### config.mk
export PLATFORM = asap7
export DESIGN_NAME = call_stack
export DESIGN_NICKNAME = d
export VERILOG_FILES = /design/src/rtl/call_stack.sv
export SDC_FILE = /design/constraint.sdc
export NUM_CORES = 1
export LEC_CHECK = 0
export BUFFER_PORTS_ARGS = -buffer_cell BUFx4_ASAP7_75t_R
export CORE_AREA = 1 1 23.2 14.6
export CORNER = BC
export DETAILED_ROUTE_END_ITERATION = 7
export DIE_AREA = 0 0 24.2 15.6
export MAX_ROUTING_LAYER = M5
export SLEW_MARGIN = 20
export SYNTH_ARGS = -nofsm -noshare
export SYNTH_HDL_FRONTEND = slang
export SYNTH_SLANG_ARGS = --single-unit
### constraint.sdc
# times in ps, capacitances in fF
create_clock -name clk -period 315 [get_ports clk]
set_input_delay 78.75 -clock clk [delete_from_list [all_inputs] [get_ports clk]]
set_output_delay 78.75 -clock clk [all_outputs]
set_load 2 [all_outputs]
### src/rtl/call_stack.sv
// LIFO return-address stack with sticky overflow/underflow flags and a combinational top-of-stack read.
// Define CALL_STACK_WRAP_EN to let a push into a full stack overwrite the oldest entry instead of being dropped.
module call_stack #(
    parameter int WIDTH = 12,
    parameter int DEPTH = 8
) (
    input  logic                       clk,
    input  logic                       rst,
    input  logic                       push,
    input  logic                       pop,
    input  logic [WIDTH-1:0]           writeData,
    output logic [WIDTH-1:0]           readData,
    input  logic                       clrErr,
    output logic [$clog2(DEPTH+1)-1:0] count,
    output logic                       full,
    output logic                       empty,
    output logic                       overflow,
    output logic                       underflow
);

    localparam int PW = $clog2(DEPTH);
    localparam int CW = $clog2(DEPTH + 1);
    localparam logic [PW-1:0] LAST_PTR = PW'(DEPTH - 1);
    localparam logic [CW-1:0] FULL_CNT = CW'(DEPTH);

    logic [WIDTH-1:0] mem [DEPTH];

    logic [PW-1:0] topPtr;
    logic [PW-1:0] nextPtr;
    logic [PW-1:0] prevPtr;
    logic [PW-1:0] wrPtr;
    logic [CW-1:0] cnt;
    logic          ovfFlag;
    logic          udfFlag;

    logic isEmpty;
    logic isFull;
    logic doPush;
    logic doPop;
    logic doReplace;
    logic doWrite;
    logic ovfEvt;
    logic udfEvt;

    assign isEmpty = (cnt == '0);
    assign isFull  = (cnt == FULL_CNT);

    // Pointer neighbours wrap explicitly so DEPTH need not be a power of two.
    always_comb begin
        nextPtr = (topPtr == LAST_PTR) ? '0 : topPtr + PW'(1);
        prevPtr = (topPtr == '0) ? LAST_PTR : topPtr - PW'(1);
    end

    always_comb begin
        doPush    = 1'b0;
        doPop     = 1'b0;
        doReplace = 1'b0;
        ovfEvt    = 1'b0;
        udfEvt    = 1'b0;
        case ({push, pop})
            2'b10: begin
                if (!isFull) begin
                    doPush = 1'b1;
                end else begin
                    ovfEvt = 1'b1;
`ifdef CALL_STACK_WRAP_EN
                    doPush = 1'b1;
`endif
                end
            end
            2'b01: begin
                if (!isEmpty) begin
                    doPop = 1'b1;
                end else begin
                    udfEvt = 1'b1;
                end
            end
            2'b11: begin
                // Return-then-call: replace the top; on an empty stack only the call survives.
                if (!isEmpty) begin
                    doReplace = 1'b1;
                end else begin
                    doPush = 1'b1;
                    udfEvt = 1'b1;
                end
            end
            default: ;
        endcase
    end

    always_comb begin
        doWrite = doPush | doReplace;
        wrPtr   = doReplace ? topPtr : nextPtr;
    end

    // Storage carries no reset; readData is gated by empty so stale entries never show.
    always_ff @(posedge clk) begin
        if (!rst && doWrite) begin
            mem[wrPtr] <= writeData;
        end
    end

    always_ff @(posedge clk) begin
        if (rst) begin
            topPtr  <= '0;
            cnt     <= '0;
            ovfFlag <= 1'b0;
            udfFlag <= 1'b0;
        end else begin
            if (doPush) begin
                topPtr <= nextPtr;
                if (!isFull) begin
                    cnt <= cnt + CW'(1);
                end
            end else if (doPop) begin
                topPtr <= prevPtr;
                cnt    <= cnt - CW'(1);
            end
            ovfFlag <= ovfEvt | (ovfFlag & ~clrErr);
            udfFlag <= udfEvt | (udfFlag & ~clrErr);
        end
    end

    assign readData  = isEmpty ? '0 : mem[topPtr];
    assign count     = cnt;
    assign full      = isFull;
    assign empty     = isEmpty;
    assign overflow  = ovfFlag;
    assign underflow = udfFlag;

endmodule

==> out/qor.txt, run 1 <==
status -> finished, final reports clean
adder-cell share of the synthesized area -> 0%
clk sink count -> 108
vias in the first global route -> 5,158
die height -> 15.6 µm
starting density of the core -> 28.4%
die area -> 378 µm²
Min Clock Period, post-route -> 307 ps
clock-pin slew reported for the worst setup and hold paths after clock tree synthesis -> 16 ps
Total Routing Usage GR -> 8.16%
simple-gate area share of the yosys netlist -> 24.0%
Place WS -> 44.6 ps
number of CTS-inserted buffers -> 9
DR WL M4 -> 151 µm
HP Class -> flop to flop
Placed Area -> 87.7 µm²
Worst-Margin Slew -> 76.2 ps
synthesis-stage register bit count -> 108
Worst EP arrival -> 228 ps
Startpoint Class -> flop
drt pass-1 iters -> 3
Skew-Pair Late Insertion Delay -> 44 ps
post-synthesis sequential area ratio -> 37.1%
DR iter-0 viols -> 162
HPWL Detailed -> 1.29 mm
fin crit share -> 97.4%
Power Dens Cells -> 34,000 nW/µm²
Cell variety after synth -> 34
Avg Vias per Cell -> 7.40
setup tns final -> 0 ps
Synth Cell Area -> 85.0 µm²
endpoints failing setup -> 0
total gr overflow -> 0
Detailed Route WL -> 1.95 mm
Compound-Gate Fraction of Synth Area -> 25.9%
Crit path required time -> 236 ps
xor/xnor cell area share of the yosys netlist -> 0.378%
core area -> 299 µm²
worst-path fanout max -> 17
Placed Cells -> 787
Slew Limit Fails -> 0
M3 wire length -> 797 µm
post-route cell area -> 91.1 µm²
layout cell share with drive strength beyond 1 -> 34.7%
critical path's largest stage delay -> 42 ps
GPL Wtd Cong -> 0.599
maxcap violations -> 0
RSZ-0062 raised after global routing -> no
Max Clock Freq -> 3260 MHz
worst-case clock buffer depth -> 2
port bufs -> 36
CP Cell Sequence -> BUFx6f -> BUFx6f -> NAND2x1 -> OA211x2 -> OR3x1 -> AND3x1 -> BUFx4
first-pass GRT wire length -> 2.94 mm
Layout Skew -> 3.29 ps
diode count -> 0
Vias -> 5,975
Chip Width -> 24.2 µm
CTS tree -> done
type of the worst setup path -> flop to output port
DR WL/cell -> 2.42 µm
CP endpoint kind -> output port
CTS root buf -> BUFx8
Final nets -> 719
DRC -> 0
CP dominant cell by count -> BUFx6f
Leakage Power -> 59.2 nW
Core Rows -> 50
Hold Slack -> 44.9 ps
Mapped Avg Cell Area -> 0.124 µm²
Syn Nets -> 702
slowest CP cell -> DFFHQNx2
post-route ant nets -> 0
final setup margin -> 8.22 ps
I/O pins -> 37
Critical R2R Launch -> count[3]$_SDFFE_PP0P_
hold buffers post-CTS -> 0
Routed M2 length -> 964 µm
Final Hold Viols -> 0
hold wc startpoint -> mem[3][5]$_DFFE_PP_
Slew HR -> 76.2%
main combinational cell family by area after synthesis -> compound AO/OA/AOI/OAI gates
synthesized netlist cell count -> 685
largest net degree at the start of global routing -> 40
non-filler cells, final -> 807
YS warnings -> 1
maximum VDD drop -> 5180 µV
H-tree Lvls -> 3
post-synthesis to final-layout area growth -> 7.28%
==> cell families (layout without fill, tap and decap cells) <==
group	after synthesis	after routing
flops	108	108
buf+inv	157	179
xor+xnor	2	2
compound gates	198	198
simple gates	220	220
==> placed cells by master, fill, tap and decap left out, drive strengths merged, types with 3 or more instances in the layout <==
cell,synthesis,layout
OR3,30,30
OR4,6,6
BUF,58,75
NOR2,4,4
OAI22,3,3
OA211,55,55
OA31,3,3
DFFHQN,108,108
OA21,26,26
INV,99,102
OAI21,28,28
OR2,7,7
AND3,96,96
AO21,75,75
NAND2,59,59
AO22,3,3
AND2,10,10
==> path summary, 6_finish.rpt <==
kind / endpoint / slack, ps / depth (start not counted)
max: readData[5] / 8 / 7
max reg2reg: mem[1][4]$_DFFE_PP_ / 60 / 6
min: mem[3][5]$_DFFE_PP_ / 45 / 2
min reg2reg: mem[3][5]$_DFFE_PP_ / 45 / 2
==> repair_timing <==
action,in CTS,in global routing
setup buffers,2,2
endpoints found under the setup margin,12,10
gates cloned,0,0
gates resized for setup,1,1
==> state kept, by name (all words and copies together), names as in the netlist, named ones only <==
name	flops
count	4
topPtr	3
underflow	1
overflow	1
mem	96
==> cells in the mapped netlist <==
master / instances / area share [%]
AO31x2: 2 / 0.55
OR4x1: 6 / 0.72
AO32x1: 2 / 0.27
DFFHQNx1: 108 / 37
AO22x1: 3 / 0.46
OR3x1: 30 / 3.1
OA31x2: 3 / 0.77
BUFx2: 30 / 2.6
BUFx6f: 8 / 1.4
BUFx4f: 3 / 0.41
OA211x2: 55 / 7.6
NOR3x1: 1 / 0.19
AND4x1: 2 / 0.24
NAND3x1: 2 / 0.38
AO21x1: 29 / 3.0
OR2x2: 7 / 0.72
AO211x2: 1 / 0.27
NAND2x2: 7 / 1.2
AND5x2: 1 / 0.34
AND2x2: 10 / 1.0
AND3x1: 95 / 9.8
BUFx12f: 7 / 2.2
AO21x2: 46 / 5.5
NAND2x1: 52 / 5.4
INVx4: 1 / 0.10
NOR2x1: 4 / 0.41
OA21x2: 26 / 3.1
XNOR2x2: 2 / 0.38
BUFx3: 10 / 1.0
AND3x4: 1 / 0.24
OAI22x1: 3 / 0.51
INVx1: 98 / 5.0
OR5x1: 2 / 0.27
OAI21x1: 28 / 3.8
==> through the flow <==
stage / total power, mW / util (%)
final: 3.10 / 30.5
after global routing: 3.20 / 30.5
after floorplan: 2.47 / -
after global placement: 2.71 / 29.3
after detailed placement: 2.70 / 29.3
after CTS: 3.10 / 30.4
==> where the power goes <==
part           internal (mW)  total (mW)  switching [mW]
Sequential             0.911        1.05           0.143
Combinational          0.816        1.65           0.834
Clock                  0.191       0.399           0.207
==> worst max-delay path: cells and delay by family (launching register included) <==
kind / cells / cell delay, ps
buf+inv: 3 / 60
simple gates: 3 / 45
flops: 1 / 42
compound gates: 1 / 27
==> per-layer routing <==
layer | vias to the layer above | global-route usage, % | part of all wire (%)
M1 | 2358 | - | -
M2 | 3264 | 17.3 | 49
M3 | 308 | 10.4 | 41
M4 | 45 | 1.90 | 7.7
M5 | 0 | 1.20 | 2.0
M6 | 0 | - | 0
M7 | - | - | 0
==> layout make-up <==
class	instances	area (µm²)
clock inverter	5	0.962
sequential	108	31.5
tap	100	2.92
clock buffer	11	2.08
fill	1350	208
multi-input combinational	420	42.7
inverter	99	4.39
timing repair buffer	64	6.59
Note: power is estimated with default switching activity, not from simulation.
==> inputs of run 2 (changes only) <==
Settings changed: CORE_AREA 1 1 23.2 14.6 to 1 1 19.2 17.6, CTS_CLUSTER_DIAMETER set to 20, DIE_AREA 0 0 24.2 15.6 to 0 0 20.2 18.6.
==> out/qor.txt, run 2 (synthesized netlist as in run 1, its figures left out) <==
starting density of the core -> 28.4% (about the same)
clock-pin slew reported for the worst setup and hold paths after clock tree synthesis -> 28 ps (+12 ps)
I/O pins -> 37 (unchanged)
CP endpoint kind -> output port
die height -> 18.6 µm (+19%)
non-filler cells, final -> 834 (+3.3%)
die area -> 376 µm² (-0.48%)
number of CTS-inserted buffers -> 9 (unchanged)
vias in the first global route -> 5,422 (+5.1%)
worst-case clock buffer depth -> 2 (unchanged)
switching power -> 1.20 mW (+1.4%)
CTS tree -> done
Critical R2R Launch -> count[2]$_SDFFE_PP0P_
drt pass-1 iters -> 4 (+1)
CTS root buf -> BUFx4
switch share -> 39.2% (+0.97 points)
DR WL/cell -> 2.21 µm (-8.7%)
first-pass GRT wire length -> 2.85 mm (-3.2%)
port bufs -> 36 (unchanged)
Slew Limit Fails -> 0 (unchanged)
worst-path fanout max -> 25 (+8)
Power Dens Cells -> 33,000 nW/µm² (-3.0%)
hold wc startpoint -> clrErr
Skew-Pair Late Insertion Delay -> 53 ps (+9 ps)
H-tree Lvls -> 3 (unchanged)
HPWL Detailed -> 1.23 mm (-5.0%)
status -> finished, final reports clean
Chip Width -> 20.2 µm (-17%)
Total Routing Usage GR -> 7.87% (-0.29 points)
Core Rows -> 61 (+22%)
post-synthesis to final-layout area growth -> 9.30%
Leakage Power -> 60.0 nW (+1.4%)
GPL Wtd Cong -> 0.587 (-1.9%)
post-route ant nets -> 0 (unchanged)
layout cell share with drive strength beyond 1 -> 35.5% (+0.88 points)
Clock power frac -> 10.6% (-2.3 points)
DR iter-0 viols -> 133 (-18%)
max reg flops -> 96 (unchanged)
core area -> 299 µm² (about the same)
Slew HR -> 69.5% (-6.7 points)
Vias -> 5,989 (+0.23%)
clk sink count -> 108 (unchanged)
fin crit share -> 99.3% (+1.9 points)
Max Clock Freq -> 3200 MHz (-1.9%)
type of the worst setup path -> flop to output port
endpoints failing setup -> 0 (unchanged)
commonest non-fill, non-tap cell in the layout -> DFFHQNx1
Hold Slack -> 44.9 ps (+0.0188 ps)
total gr overflow -> 0 (unchanged)
most frequent cells in the layout -> DFFHQNx1, INVx1, AND3x1
Startpoint Class -> flop
maximum VDD drop -> 6200 µV (+20%)
Final nets -> 724 (+0.70%)
Avg Vias per Cell -> 7.18 (-3.0%)
Worst EP arrival -> 234 ps (+6 ps)
Flop pwr share -> 34.1% (about the same)
maxcap violations -> 0 (unchanged)
Multi-input gate area -> 42.7 µm² (+0.14%)
Min Clock Period, post-route -> 313 ps (+6.08 ps)
final setup margin -> 2.14 ps (-6.08 ps)
Crit path required time -> 236 ps (about the same)
most flop-heavy register -> mem
largest net degree at the start of global routing -> 29 (-28%)
Detailed Route WL -> 1.84 mm (-5.7%)
diode count -> 0 (unchanged)
Pint -> 1.87 mW (-2.7%)
Place WS -> 25.5 ps (-19.1 ps)
Layout Skew -> 4.77 ps (+1.49 ps)
sequential cell area -> 31.6 µm² (about the same)
RSZ-0062 raised after global routing -> yes
Logic pwr share -> 55.3% (+2.1 points)
HP Class -> input pin to flop
Final Hold Viols -> 0 (unchanged)
Worst-Margin Slew -> 97.5 ps (+21.3 ps)
Placed Cells -> 812 (+3.2%)
DRC -> 0 (unchanged)
Fill cells -> 1,342 (-0.59%)
[run 2: cell types whose count changed in the layout (fill, tap and decap cells not counted), moves of 2 or more]
cell	change
BUFx8	-9
BUFx4f	+7
BUFx12f	+4
BUFx3	+4
BUFx6f	-3
BUFx4	+2
CKINVDCx6p67	+2
DFFHQNx1	-2
DFFHQNx2	+2
INVx5	-2
[run 2: worst max-delay path: stages (launching register included)]
cell and delay [ps]:
DFFHQNx2 45, BUFx6f 19, BUFx12f 19, NAND2x1 8
OA211x2 27, OR3x1 20, AND3x1 12, BUFx4 19
[run 2: worst paths after layout]
kind | end | slack (ps) | cells past startpoint
min reg2reg | mem[5][7]$_DFFE_PP_ | 46 | 2
max | readData[9] | 2 | 7
min | underflow$_SDFF_PP0_ | 45 | 3
max reg2reg | mem[5][6]$_DFFE_PP_ | 50 | 7
[run 2: area by class of cell]
| type | instances | share of cell area (%) |
|---|---|---|
| Clock buffer | 9 | 0.989 |
| Clock inverter | 7 | 2.20 |
| Inverter | 99 | 4.74 |
| Multi-Input combinational cell | 420 | 46.0 |
| Sequential cell | 108 | 34.0 |
| Tap cell | 122 | 3.83 |
| Timing Repair Buffer | 69 | 8.24 |
[run 2: power groups by stage]
stage	clock [mW]	combinational (mW)	sequential [mW]
floorplan	0	1.42	1.05
global placement	0	1.61	1.08
detailed placement	0	1.62	1.08
CTS	0.329	1.65	1.05
global route	0.342	1.77	1.06
finish	0.325	1.70	1.05
[run 2: per-layer routing]
metal / global-route usage, % / up-vias / routed length, µm
M5: 1.36 / 0 / 40
M3: 11.1 / 238 / 823
M7: - / - / 0
M2: 15.6 / 3359 / 868
M4: 1.52 / 24 / 109
M1: - / 2368 / -
M6: - / 0 / 0
[run 2: what timing repair did]
item,in CTS,in global routing
pin swaps,0,3
setup buffers,2,4
hold buffers,0,0
endpoints found under the setup margin,12,12
resized for setup,6,15
gates cloned,0,0
[run 2: metrics by stage]
step	power, mW	utilization [%]	instance area [µm²]	setup TNS, ps
global placement	2.70	29.6	88.5	0
floorplan	2.47	-	85.0	0
finish	3.07	31.1	92.9	0
global route	3.18	31.1	92.9	-14.8
detailed placement	2.70	29.6	88.5	0
CTS	3.03	30.7	91.8	-0.212
==> inputs of run 3 (changes only) <==
Settings changed: CTS_BUF_LIST set to BUFx8_ASAP7_75t_R.
==> out/qor.txt, run 3 (synthesized netlist as in run 1, its figures left out) <==
slowest CP cell -> DFFHQNx2
GPL Wtd Cong -> 0.587 (unchanged)
Layout Skew -> 3.88 ps (-0.891 ps)
CTS tree -> done
DR WL/cell -> 2.22 µm (+0.66%)
CP Cell Sequence -> BUFx6f -> BUFx3 -> NAND2x1 -> OA211x2 -> OR3x1 -> AND3x1 -> BUFx4
Power Dens Cells -> 33,300 nW/µm² (+0.89%)
Startpoint Class -> flop
most flop-heavy register -> mem
Vias -> 5,915 (-1.2%)
Detailed Route WL -> 1.84 mm (about the same)
largest net degree at the start of global routing -> 29 (unchanged)
Place WS -> 25.5 ps (unchanged)
Worst EP arrival -> 229 ps (-5 ps)
CP endpoint kind -> output port
GR Util M3 -> 11.1% (+0.016 points)
M2 Use GR -> 15.6% (about the same)
non-filler cells, final -> 829 (-0.60%)
HP Class -> flop to flop
maximum VDD drop -> 5780 µV (-6.7%)
core area -> 299 µm² (unchanged)
Avg Vias per Cell -> 7.14 (-0.64%)
HPWL Detailed -> 1.23 mm (unchanged)
Slew HR -> 69.0% (-0.52 points)
clock-pin slew reported for the worst setup and hold paths after clock tree synthesis -> 18 ps (-10 ps)
total gr overflow -> 0 (unchanged)
final setup margin -> 7.59 ps (+5.45 ps)
post-synthesis to final-layout area growth -> 8.70%
Final Hold Viols -> 0 (unchanged)
layout cell share with drive strength beyond 1 -> 34.7% (-0.88 points)
setup tns final -> 0 ps (unchanged)
Leakage Power -> 58.9 nW (-1.8%)
Max Clock Freq -> 3250 MHz (+1.8%)
Skew-Pair Late Insertion Delay -> 45 ps (-9 ps)
worst-case clock buffer depth -> 2 (unchanged)
Min Clock Period, post-route -> 307 ps (-5.45 ps)
critical path's largest stage delay -> 43 ps (-2 ps)
first-pass GRT wire length -> 2.85 mm (-0.14%)
Core Rows -> 61 (unchanged)
M3 wire length -> 822 µm (-0.12%)
Placed Cells -> 812 (unchanged)
RSZ-0062 raised after global routing -> no
die area -> 376 µm² (unchanged)
starting density of the core -> 28.4% (unchanged)
maxcap violations -> 0 (unchanged)
post-route ant nets -> 0 (unchanged)
I/O pins -> 37 (unchanged)
drt pass-1 iters -> 4 (unchanged)
DR WL M4 -> 122 µm (+12%)
max reg flops -> 96 (unchanged)
CTS root buf -> BUFx8
Routed M2 length -> 858 µm (-1.2%)
type of the worst setup path -> flop to output port
Chip Width -> 20.2 µm (unchanged)
commonest non-fill, non-tap cell in the layout -> DFFHQNx1
M4 GRT Util -> 1.52% (unchanged)
number of CTS-inserted buffers -> 9 (unchanged)
H-tree Lvls -> 3 (unchanged)
most frequent cells in the layout -> DFFHQNx1, INVx1, AND3x1
DRC -> 0 (unchanged)
clk sink count -> 108 (unchanged)
DR iter-0 viols -> 138 (+3.8%)
Most Crowded Layer GR -> M2
Crit path required time -> 236 ps (about the same)
port bufs -> 36 (unchanged)
Final nets -> 719 (-0.69%)
Worst-Margin Slew -> 99.2 ps (+1.66 ps)
endpoints failing setup -> 0 (unchanged)
Total Routing Usage GR -> 7.85% (-0.019 points)
status -> finished, final reports clean
hold buffers post-CTS -> 0 (unchanged)
worst-path fanout max -> 13 (-48%)
die height -> 18.6 µm (unchanged)
fin crit share -> 97.6% (-1.7 points)
vias in the first global route -> 5,418 (-0.074%)
diode count -> 0 (unchanged)
Slew Limit Fails -> 0 (unchanged)
[run 3: area by class of cell]
type,count,area (µm²)
clock buffers,9,1.57
clock inverters,7,2.04
fillers,1340,206
inverters,99,4.39
multi-input cells,420,42.7
flip-flops and latches,108,31.5
well taps,122,3.56
repair buffers,64,6.59
[run 3: worst paths after layout]
kind                                       endpoint  slack (ps)  depth (start not counted)                   from
worst max-delay path                    readData[2]           8                          7                   flop
worst min-delay path            mem[3][5]$_DFFE_PP_          45                          2    mem[3][5]$_DFFE_PP_
worst max register to register  mem[4][3]$_DFFE_PP_          42                          7  count[2]$_SDFFE_PP0P_
worst min register to register  mem[3][5]$_DFFE_PP_          45                          2    mem[3][5]$_DFFE_PP_
[run 3: metrics by stage]
stage / total power, mW / util (%) / hold slack [ps] / cell area [µm²]
CTS: 3.08 / 30.9 / 45.2 / 92.3
finish: 3.08 / 30.9 / 45.0 / 92.3
global placement: 2.70 / 29.6 / 44.7 / 88.5
detailed placement: 2.70 / 29.6 / 44.8 / 88.5
global route: 3.19 / 30.9 / 46.2 / 92.3
floorplan: 2.47 / - / 43.6 / 85.0
[run 3: layer usage]
metal | vias up | part of all wire (%)
M2 | 3278 | 47
M3 | 255 | 45
M4 | 24 | 6.6
M7 | - | 0
M6 | 0 | 0
M5 | 0 | 2.1
M1 | 2358 | -
[run 3: repair_timing]
item / CTS / global route
gates resized for setup: 1 / 3
endpoints found under the setup margin: 12 / 12
gates cloned: 0 / 0
endpoints found under the hold margin: 0 / 0
setup buffers: 1 / 0
[run 3: critical path: cells and delay by family, from the launching register on]
kind            cells  cell delay, ps
compound gates      1              28
buf+inv             3              64
flops               1              43
simple gates        3              45
[run 3: where the power goes]
group          switching, mW  leakage [nW]  internal, mW
Combinational          0.819          39.6         0.820
Clock                  0.230          2.25         0.159
Sequential             0.140          17.0         0.910
